### config.mk
export PLATFORM = ihp-sg13g2
export DESIGN_NAME = s400_c3_phase_timer
export DESIGN_NICKNAME = d
export VERILOG_FILES = /design/src/rtl/s400_pkg.sv /design/src/rtl/s400_step_gen.sv /design/src/rtl/s400_c3_phase_timer.sv
export SDC_FILE = /design/constraint.sdc
export NUM_CORES = 1
export LEC_CHECK = 0
export ABC_AREA = 0
export BUFFER_PORTS_ARGS = -buffer_cell sg13g2_buf_2
export CAP_MARGIN = 30
export CORE_AREA = 18 18 81 84
export CTS_CLUSTER_SIZE = 6
export DETAILED_ROUTE_END_ITERATION = 16
export DIE_AREA = 0 0 99 102
export SYNTH_ARGS = -nofsm -noshare
export SYNTH_HDL_FRONTEND = slang
export SYNTH_SLANG_ARGS = --single-unit
export TNS_END_PERCENT = 30
### constraint.sdc
create_clock -name CK -period 1.15 [get_ports CK]
set_input_delay 0.345 -clock CK [delete_from_list [all_inputs] [get_ports CK]]
set_output_delay 0.345 -clock CK [all_outputs]
set_load 0.005 [all_outputs]
### src/rtl/s400_pkg.sv
// Shared types and constants for the s400 C3 phase timer.
// Holds the phase encoding, default phase lengths and the C3 counter width.
package s400_pkg;

    typedef enum logic [1:0] {
        GREEN  = 2'd0,
        YELLOW = 2'd1,
        RED    = 2'd2
    } phase_t;

    localparam int C3_W           = 4;
    localparam int GREEN_LEN_DEF  = 12;
    localparam int YELLOW_LEN_DEF = 4;
    localparam int RED_LEN_DEF    = 10;

    // A phase length must fit the counter: 1 .. 2**C3_W steps.
    function automatic bit len_ok(input int len);
        return (len >= 1) && (len <= (1 << C3_W));
    endfunction

endpackage

### src/rtl/s400_step_gen.sv
// Decodes the prescaler nibbles (or test mode) into the C3 step enable.
// Purely combinational, zero latency, no flow control.
module s400_step_gen
    import s400_pkg::*;
(
    input  logic       testl,
    input  logic [3:0] uc_lo,
    input  logic [3:0] uc_hi,
    output logic       step
);

    assign step = ~testl | ((&uc_lo) & (&uc_hi));

endmodule

### src/rtl/s400_c3_phase_timer.sv
// C3 phase timer: GREEN -> YELLOW -> RED sequencing on prescaler steps, CAR-gated GREEN exit.
// All outputs registered, one edge from step/CAR to new state; no backpressure.
module s400_c3_phase_timer
    import s400_pkg::*;
#(
    parameter int GREEN_LEN  = GREEN_LEN_DEF,
    parameter int YELLOW_LEN = YELLOW_LEN_DEF,
    parameter int RED_LEN    = RED_LEN_DEF
) (
    input  logic       CK,
    input  logic       RSTN,
    input  logic       CLR,
    input  logic       TESTL,
    input  logic       UC_8,
    input  logic       UC_9,
    input  logic       UC_10,
    input  logic       UC_11,
    input  logic       UC_16,
    input  logic       UC_17,
    input  logic       UC_18,
    input  logic       UC_19,
    input  logic       CAR,
    output logic       C3_Q0,
    output logic       C3_Q1,
    output logic       C3_Q2,
    output logic       C3_Q3,
    output logic [1:0] PHASE,
    output logic       TC
);

    if (!len_ok(GREEN_LEN) || !len_ok(YELLOW_LEN) || !len_ok(RED_LEN)) begin : g_bad_len
        $fatal(1, "s400_c3_phase_timer: phase lengths must be in 1..16");
    end

    // Last-count values are one bit wider than C3 so a length of 16 compares cleanly.
    localparam logic [C3_W:0]   G_LAST = (C3_W+1)'(GREEN_LEN - 1);
    localparam logic [C3_W:0]   Y_LAST = (C3_W+1)'(YELLOW_LEN - 1);
    localparam logic [C3_W:0]   R_LAST = (C3_W+1)'(RED_LEN - 1);
    localparam logic [C3_W-1:0] G_SAT  = C3_W'(GREEN_LEN - 1);

    phase_t          phase_q, phase_d;
    logic [C3_W-1:0] c3_q, c3_d;
    logic            tc_q, tc_d;
    logic            step;
    logic [C3_W:0]   len_last;
    logic            last;

    s400_step_gen u_step_gen (
        .testl (TESTL),
        .uc_lo ({UC_11, UC_10, UC_9, UC_8}),
        .uc_hi ({UC_19, UC_18, UC_17, UC_16}),
        .step  (step)
    );

    always_comb begin
        len_last = G_LAST;
        case (phase_q)
            YELLOW:  len_last = Y_LAST;
            RED:     len_last = R_LAST;
            default: len_last = G_LAST;
        endcase
    end

    // ">=" rather than "==" so an upset count past the end still exits the phase.
    assign last = ({1'b0, c3_q} >= len_last);

    always_comb begin
        phase_d = phase_q;
        c3_d    = c3_q;
        tc_d    = 1'b0;
        if (CLR) begin
            phase_d = GREEN;
            c3_d    = '0;
        end else if (phase_q != GREEN && phase_q != YELLOW && phase_q != RED) begin
            phase_d = GREEN;
            c3_d    = '0;
        end else if (step) begin
            if (!last) begin
                c3_d = c3_q + C3_W'(1);
            end else begin
                case (phase_q)
                    GREEN: begin
                        if (CAR) begin
                            phase_d = YELLOW;
                            c3_d    = '0;
                            tc_d    = 1'b1;
                        end else begin
                            c3_d = G_SAT;
                        end
                    end
                    YELLOW: begin
                        phase_d = RED;
                        c3_d    = '0;
                        tc_d    = 1'b1;
                    end
                    default: begin
                        phase_d = GREEN;
                        c3_d    = '0;
                        tc_d    = 1'b1;
                    end
                endcase
            end
        end
    end

    always_ff @(posedge CK or negedge RSTN) begin
        if (!RSTN) begin
            phase_q <= GREEN;
            c3_q    <= '0;
            tc_q    <= 1'b0;
        end else begin
            phase_q <= phase_d;
            c3_q    <= c3_d;
            tc_q    <= tc_d;
        end
    end

    assign {C3_Q3, C3_Q2, C3_Q1, C3_Q0} = c3_q;
    assign PHASE = phase_q;
    assign TC    = tc_q;

endmodule
==> results of run 1 <==
==> stage by stage <==
step                area [um^2]  cells  power, mW  setup WS, ns  setup TNS (ns)
floorplan                   938     63      0.487        0.0994               0
global placement           1090     84      0.526        0.0106               0
detailed placement         1090     84      0.530      -0.00825         -0.0118
CTS                        1120     88      0.646        0.0900               0
global route               1130     88      0.682        0.0195               0
finish                     1130     88      0.643         0.115               0
==> area by class of cell <==
cell class / instances / area, um^2 / share of cell area (%)
multi-input combinational: 48 / 523 / 46.2
sequential: 7 / 343 / 30.3
timing repair buffer: 23 / 201 / 17.8
inverter: 6 / 32.7 / 2.88
clock buffer: 3 / 27.2 / 2.40
clock inverter: 1 / 5.44 / 0.481
==> sequential cells by signal (all words and copies together) (netlist names) <==
register,count
c3_q,4
PHASE,2
TC,1
==> synthesized netlist by cell type <==
cell type / n
o21ai_1: 5
nor4_1: 3
a21oi_1: 4
nor2_1: 4
mux2_1: 3
nand3_1: 3
buf_8: 2
a22oi_1: 2
a221oi_1: 1
nor3_1: 2
dfrbpq_1: 7
and4_1: 2
nand2_1: 3
nor2_2: 3
a21oi_2: 2
nand2b_1: 2
nand4_1: 1
nor2b_1: 2
inv_1: 6
a21o_1: 6
==> per-layer routing <==
| layer | track usage (%) | vias up | share of wire [%] |
|---|---|---|---|
| Metal1 | - | 283 | - |
| Metal2 | 8.74 | 228 | 54 |
| Metal3 | 4.94 | 4 | 45 |
| Metal4 | 0 | 0 | 0.43 |
| Metal5 | 0 | - | 0 |
==> worst min path at each step <==
stage,startpoint,to,slack (ns),cells past startpoint
floorplan,c3_q[3]$_DFFE_PN0P_,c3_q[3]$_DFFE_PN0P_,0.33,2
global placement,c3_q[3]$_DFFE_PN0P_,c3_q[3]$_DFFE_PN0P_,0.36,2
detailed placement,c3_q[3]$_DFFE_PN0P_,c3_q[3]$_DFFE_PN0P_,0.35,2
CTS,c3_q[3]$_DFFE_PN0P_,c3_q[3]$_DFFE_PN0P_,0.37,2
global route,c3_q[3]$_DFFE_PN0P_,c3_q[3]$_DFFE_PN0P_,0.41,2
finish,c3_q[3]$_DFFE_PN0P_,c3_q[3]$_DFFE_PN0P_,0.36,2
==> logic make-up (layout without fill, tap and decap cells) <==
kind of cell / after synthesis / count (layout) / share of synthesized area (%)
AO/OA/AOI/OAI: 20 / 20 / 23.8
AND/OR/NAND/NOR: 25 / 25 / 25.3
buffers and inverters: 8 / 33 / 8.51
multiplexers: 3 / 3 / 5.80
flip-flops: 7 / 7 / 36.6
==> power by group <==
| group | switching (mW) | internal, mW | total, mW |
|---|---|---|---|
| sequential | 0.0281 | 0.360 | 0.388 |
| combinational | 0.0693 | 0.0697 | 0.139 |
| clock | 0.0610 | 0.0542 | 0.115 |
==> critical path: stages (launching register included) <==
cell      delay [ns]
dfrbpq_1        0.27
a21oi_2         0.10
a221oi_1        0.22
nor2_2          0.09
nor2_2          0.08
mux2_1          0.17
==> impl_metrics.json, run 1 <==
{
  "status": "completed",
  "ant_nets": 0,
  "min_period_ns": 1.04,
  "p_leak_nw": 180,
  "finalMaxSlewViolations": 0,
  "metal2_length_um": 1140,
  "track_usage_pct": 3.33,
  "ys_ff_latch": 7,
  "irDropWorstVdd_mv": 2.49,
  "n_fill_cell": 297,
  "final_common_cell": "buf_2",
  "fanout_violations": 0,
  "core_mm2": 0.00401,
  "dr_total_vias": 515,
  "grt_pass1_vias": 566,
  "cts_sinks": 7,
  "grt_max_degree": 9,
  "dr_wl_metal3_um": 954,
  "ys_warn_count": 1,
  "utilization_pct": 28.2,
  "cp-end-kind": "register",
  "num_antenna_cells": 0,
  "clockBufferDepth": 2,
  "timing.hold.ws_ns": 0.365,
  "die_h_um": 102,
  "reg2regPathDepth": 5,
  "dr.pass1.iters": 3,
  "setup_viol": 0,
  "grt_pass1_wl_um": 3520,
  "metal4_length_um": 9,
  "place_congestion": 0.566,
  "initialDrtViolationCount": 88,
  "netlist_top_cells_area": "dfrbpq_1 (37%), a21o_1 (8.1%), mux2_1 (5.8%)",
  "rsz0062_at_grt": "no",
  "cts_buffers": 3,
  "worst_pin_slew_ns": 0.205,
  "wire_per_inst_um": 23.9,
  "r2r_slack_ns": 0.11,
  "startpoint": "c3_q[1]$_DFFE_PN0P_",
  "final_nets": 102,
  "area_growth_pct": 20.7,
  "crit_path_end": "PHASE[1]$_DFFE_PN0P_",
  "syn_inst": 63,
  "post-cts-setup-buffers": 0,
  "syn_area_um2": 938,
  "start_util_pct": 23.4,
  "final_cell_mix": "buf_2 (22), dfrbpq_1 (7), inv_1 (7)",
  "fmaxAchievable_ghz": 0.966,
  "maxCapViolCount": 0,
  "required_ns": 1.20,
  "taps": 0,
  "cts.clk_slew.worst_paths_ns": 0.05,
  "clock_latency_ns": 0.16,
  "die_w_um": 99,
  "path_class": "reg2reg",
  "drc_errors": 0,
  "finalCritPeriodShare_pct": 90.0,
  "htree_levels": 1,
  "skew_ns": 0.00452,
  "p_per_area_mw_per_mm2": 568,
  "yosys.area.top_type": "dfrbpq_1",
  "synth_nets": 76,
  "ios": 20,
  "synthDistinctLibCells": 20,
  "wirelength_um": 2100,
  "synth.yosys.seq_area_share_pct": 36.6,
  "synthesis.area_per_instance_um2": 14.9,
  "relSlewSlack_pct": 91.8,
  "antenna_found_initial": 0,
  "overflow": 0,
  "viasPerCell": 5.85,
  "synth_top_area_share_pct": 36.6,
  "row_count": 17,
  "hold_class": "reg2reg",
  "start_kind": "register",
  "r2r_end": "PHASE[1]$_DFFE_PN0P_",
  "drive_gt1_share_pct": 31.8,
  "critPathArrivalTime_ns": 1.08,
  "cts.repair.resized": 0,
  "place_hpwl_um": 1690,
  "hold_buffers": 0,
  "finalHoldViolations": 0,
  "reg2reg_from": "c3_q[1]$_DFFE_PN0P_",
  "die-area_mm2": 0.0101,
  "cp_max_fo": 7,
  "cts_tree": "built",
  "root_buffer": "buf_2",
  "port_buffers": 19
}
Note: power is estimated with default switching activity, not from simulation.
==> run 2: changes to the inputs <==
Settings changed: PLACE_DENSITY set to 0.48.
Clock period 1.15 ns to 1.2 ns, I/O delays scaled along.
==> impl_metrics.json, run 2 (synthesis gave the netlist of run 1 again) <==
{
  "clockBufferDepth": 2,
  "required_ns": 1.24,
  "num_antenna_cells": 0,
  "drc_errors": 0,
  "port_buffers": 19,
  "path_class": "reg2reg",
  "place_hpwl_um": 1640,
  "dr_total_vias": 505,
  "final_cell_mix": "buf_2 (22), dfrbpq_1 (7), inv_1 (7)",
  "wire_per_inst_um": 22.7,
  "crit_path_max_incr_delay_ns": 0.26,
  "final_nets": 101,
  "timing.critical_path.buf_inv": 0,
  "root_buffer": "buf_2",
  "hold_class": "reg2reg",
  "die_h_um": 102,
  "post-cts-setup-buffers": 0,
  "timing.hold.ws_ns": 0.360,
  "ant_nets": 0,
  "p_per_area_mw_per_mm2": 540,
  "start_util_pct": 23.4,
  "clock_latency_ns": 0.15,
  "fanout_violations": 0,
  "skew_ns": 0.00257,
  "finalHoldViolations": 0,
  "grt_pass1_wl_um": 3300,
  "overflow": 0,
  "track_usage_pct": 2.99,
  "cts_sinks": 7,
  "cts.clk_slew.worst_paths_ns": 0.05,
  "grt_max_degree": 9,
  "taps": 0,
  "top_register": "c3_q",
  "wirelength_um": 1980,
  "grt_pass1_vias": 542,
  "cp_max_fo": 7,
  "critPathArrivalTime_ns": 1.10,
  "core_mm2": 0.00401,
  "start_kind": "register",
  "crit_slowest_cell": "dfrbpq_1",
  "htree_levels": 1,
  "reg2regPathDepth": 5,
  "cp-end-kind": "register",
  "antenna_found_initial": 0,
  "irDropWorstVdd_mv": 1.06,
  "drive_gt1_share_pct": 31.0,
  "p_leak_nw": 184,
  "finalCritPeriodShare_pct": 88.8,
  "path_cells": "a21oi_2 > a221oi_1 > nor2_2 > nor2_2 > mux2_1",
  "cp.depth": 5,
  "status": "completed",
  "die-area_mm2": 0.0101,
  "finalMaxSlewViolations": 0,
  "dr.pass1.iters": 4,
  "fmaxAchievable_ghz": 0.939,
  "hold_buffers": 0,
  "initialDrtViolationCount": 43,
  "die_w_um": 99,
  "tns_ns": 0,
  "setup_viol": 0,
  "ios": 20,
  "crit_top_cell": "nor2_2",
  "rsz0062_at_grt": "no",
  "place_congestion": 0.536,
  "cts_tree": "built",
  "largest_reg_flops": 4,
  "relSlewSlack_pct": 91.0,
  "critPathTopFamily": "compound AO/OA/AOI/OAI gates",
  "min_period_ns": 1.07,
  "row_count": 17,
  "area_growth_pct": 19.1,
  "worst_pin_slew_ns": 0.227,
  "final_common_cell": "buf_2",
  "cts_buffers": 3,
  "maxCapViolCount": 0,
  "viasPerCell": 5.80,
  "cts.repair.resized": 0,
  "holdPathStages": 2
}
run 2: cell types whose count changed in the layout (fill, tap and decap cells not counted):
cell,change
nor3_1,+1
nor3_2,-1
buf_1,-1
run 2: routing by layer:
layer	GRT usage, %	wire length (um)	vias to the layer above
Metal1	-	-	283
Metal2	7.29	1010	220
Metal3	4.91	970	2
Metal4	0	2	0
Metal5	0	0	-
run 2: final timing paths:
check,from,end,slack (ns)
worst max-delay path,c3_q[1]$_DFFE_PN0P_,PHASE[1]$_DFFE_PN0P_,0.13
worst min-delay path,c3_q[3]$_DFFE_PN0P_,c3_q[3]$_DFFE_PN0P_,0.36
worst max register to register,c3_q[1]$_DFFE_PN0P_,PHASE[1]$_DFFE_PN0P_,0.13
worst min register to register,c3_q[3]$_DFFE_PN0P_,c3_q[3]$_DFFE_PN0P_,0.36
max in group asynchronous,RSTN,c3_q[2]$_DFFE_PN0P_,0.72
min in group asynchronous,RSTN,PHASE[1]$_DFFE_PN0P_,0.45
run 2: stage by stage:
step                      instance area [um^2]  utilization, %  setup slack [ns]  power (mW)  std cells
after detailed placement                  1090            27.1            0.0124       0.504         83
after global routing                      1120            27.9            0.0421       0.638         87
after global placement                    1090            27.1            0.0242       0.505         83
after floorplan                            938               -             0.134       0.466         63
final                                     1120            27.9             0.135       0.603         87
after CTS                                 1120            27.9             0.152       0.608         87
run 2: worst register-to-register path, stage by stage, from the launching register on:
cell,delay [ns]
dfrbpq_1,0.26
a21oi_2,0.09
a221oi_1,0.23
nor2_2,0.10
nor2_2,0.10
mux2_1,0.17
run 2: final cells by class:
class	count	area, um^2
sequential	7	343
clock inverter	1	5.44
timing repair buffer	22	194
multi-input combinational	48	515
fill	281	2890
clock buffer	3	27.2
inverter	6	32.7
run 2: power breakdown:
group	switching (mW)	internal [mW]
logic	0.0649	0.0642
registers	0.0245	0.346
clock network	0.0520	0.0518
==> run 3: changes to the inputs <==
Settings changed: BUFFER_PORTS_ARGS -buffer_cell sg13g2_buf_2 to -buffer_cell sg13g2_buf_4.
Clock period 1.2 ns to 1.1 ns, I/O delays scaled along.
==> impl_metrics.json, run 3 (synthesis gave the netlist of run 1 again) <==
{
  "finalMaxSlewViolations": 0,
  "min_period_ns": 1.01,
  "final_common_cell": "buf_4",
  "grt_max_degree": 9,
  "skew_ns": 0.00457,
  "initialDrtViolationCount": 43,
  "tns_ns": 0,
  "critPathTopFamily": "compound AO/OA/AOI/OAI gates",
  "relSlewSlack_pct": 91.2,
  "critPathArrivalTime_ns": 1.06,
  "cp-end-kind": "register",
  "final_cell_mix": "buf_4 (20), buf_1 (15), inv_1 (7)",
  "root_buffer": "buf_2",
  "largest_reg_flops": 4,
  "path_cells": "buf_2 > a21oi_2 > a221oi_1 > nor2_2 > nor2_2 > mux2_1",
  "top_register": "c3_q",
  "wire_per_inst_um": 21.7,
  "crit_slowest_cell": "a221oi_1",
  "grt_pass1_wl_um": 3750,
  "hold_buffers": 0,
  "place_hpwl_um": 1750,
  "maxCapViolCount": 0,
  "crit_top_cell": "nor2_2",
  "fin_cells": 101,
  "die-area_mm2": 0.0101,
  "area_growth_pct": 42.7,
  "ant_nets": 0,
  "dr_total_vias": 557,
  "finalCritPeriodShare_pct": 92.1,
  "fmaxAchievable_ghz": 0.988,
  "setup_viol": 0,
  "ios": 20,
  "core_mm2": 0.00401,
  "place_congestion": 0.532,
  "worst_pin_slew_ns": 0.222,
  "num_antenna_cells": 0,
  "start_util_pct": 23.4,
  "cts_sinks": 7,
  "wirelength_um": 2190,
  "overflow": 0,
  "p_int_uw": 547,
  "final_nets": 115,
  "required_ns": 1.14,
  "port_buffers": 19,
  "finalHoldViolations": 0,
  "cts_tree": "built",
  "antenna_found_initial": 0,
  "taps": 0,
  "grt_pass1_vias": 629,
  "p_clk_share_pct": 16.5,
  "die_h_um": 102,
  "drive_gt1_share_pct": 32.7,
  "fanout_violations": 0,
  "seqPwrFrac_pct": 56.4,
  "dp_cells": 94,
  "timing.hold.ws_ns": 0.368,
  "total_power_uw": 715,
  "row_count": 17,
  "timing.critical_path.buf_inv": 1,
  "irDropWorstVdd_mv": 1.27,
  "clock_latency_ns": 0.15,
  "dr.pass1.iters": 4,
  "final_area_mm2": 0.00134,
  "comb_power_share_pct": 27.1,
  "p_leak_nw": 173,
  "pre_cts_ws_ns": -0.0728,
  "htree_levels": 1,
  "layout_setup_ws_ns": 0.0873,
  "start_kind": "register",
  "viasPerCell": 5.51,
  "hold_class": "reg2reg",
  "switching_share_pct": 23.5,
  "placed_cell_area_mm2": 0.00127,
  "die_w_um": 99,
  "utilization_pct": 33.4,
  "clockBufferDepth": 2,
  "status": "completed",
  "drc_errors": 0,
  "crit_path_max_incr_delay_ns": 0.22,
  "path_class": "reg2reg",
  "cts_buffers": 3,
  "cp_max_fo": 4,
  "netSwitchingPower_uw": 168,
  "p_per_area_mw_per_mm2": 534,
  "track_usage_pct": 3.37,
  "cts.clk_slew.worst_paths_ns": 0.05
}
## run 3: area by class of cell
| class | count | area, um^2 |
|---|---|---|
| inverter | 6 | 32.7 |
| multi-input combinational | 48 | 515 |
| clock inverter | 1 | 5.44 |
| clock buffer | 3 | 27.2 |
| timing repair buffer | 36 | 408 |
| fill | 275 | 2670 |
| sequential | 7 | 350 |
## run 3: worst paths after layout
check	depth (start not counted)	startpoint	slack [ns]	to
worst max register to register	6	PHASE[0]$_DFFE_PN0P_	0.09	PHASE[1]$_DFFE_PN0P_
worst min register to register	1	c3_q[2]$_DFFE_PN0P_	0.37	c3_q[2]$_DFFE_PN0P_
min in group asynchronous	1	RSTN	0.38	PHASE[0]$_DFFE_PN0P_
worst min-delay path	1	c3_q[2]$_DFFE_PN0P_	0.37	c3_q[2]$_DFFE_PN0P_
max in group asynchronous	1	RSTN	0.69	TC$_DFF_PN0_
worst max-delay path	6	PHASE[0]$_DFFE_PN0P_	0.09	PHASE[1]$_DFFE_PN0P_
## run 3: power groups by stage
stage          Sequential [mW]  Combinational (mW)  Clock (mW)
2_1_floorplan            0.401               0.108           0
3_3_place_gp             0.406               0.180           0
3_5_place_dp             0.407               0.180           0
4_1_cts                  0.402               0.181       0.121
5_1_grt                  0.407               0.217       0.137
6_report                 0.404               0.194       0.118
## run 3: layer usage
layer | wire (um) | vias up | global-route usage (%) | share of wire [%]
Metal2 | 1160 | 240 | 8.18 | 53
Metal5 | 0 | - | 0 | 0
Metal3 | 988 | 8 | 5.43 | 45
Metal1 | - | 309 | - | -
Metal4 | 41 | 0 | 0.141 | 1.9
## run 3: repair_timing
item                       CTS  global route
setup endpoints to repair    0             5
gates resized for setup      0             5
setup buffers                0             3
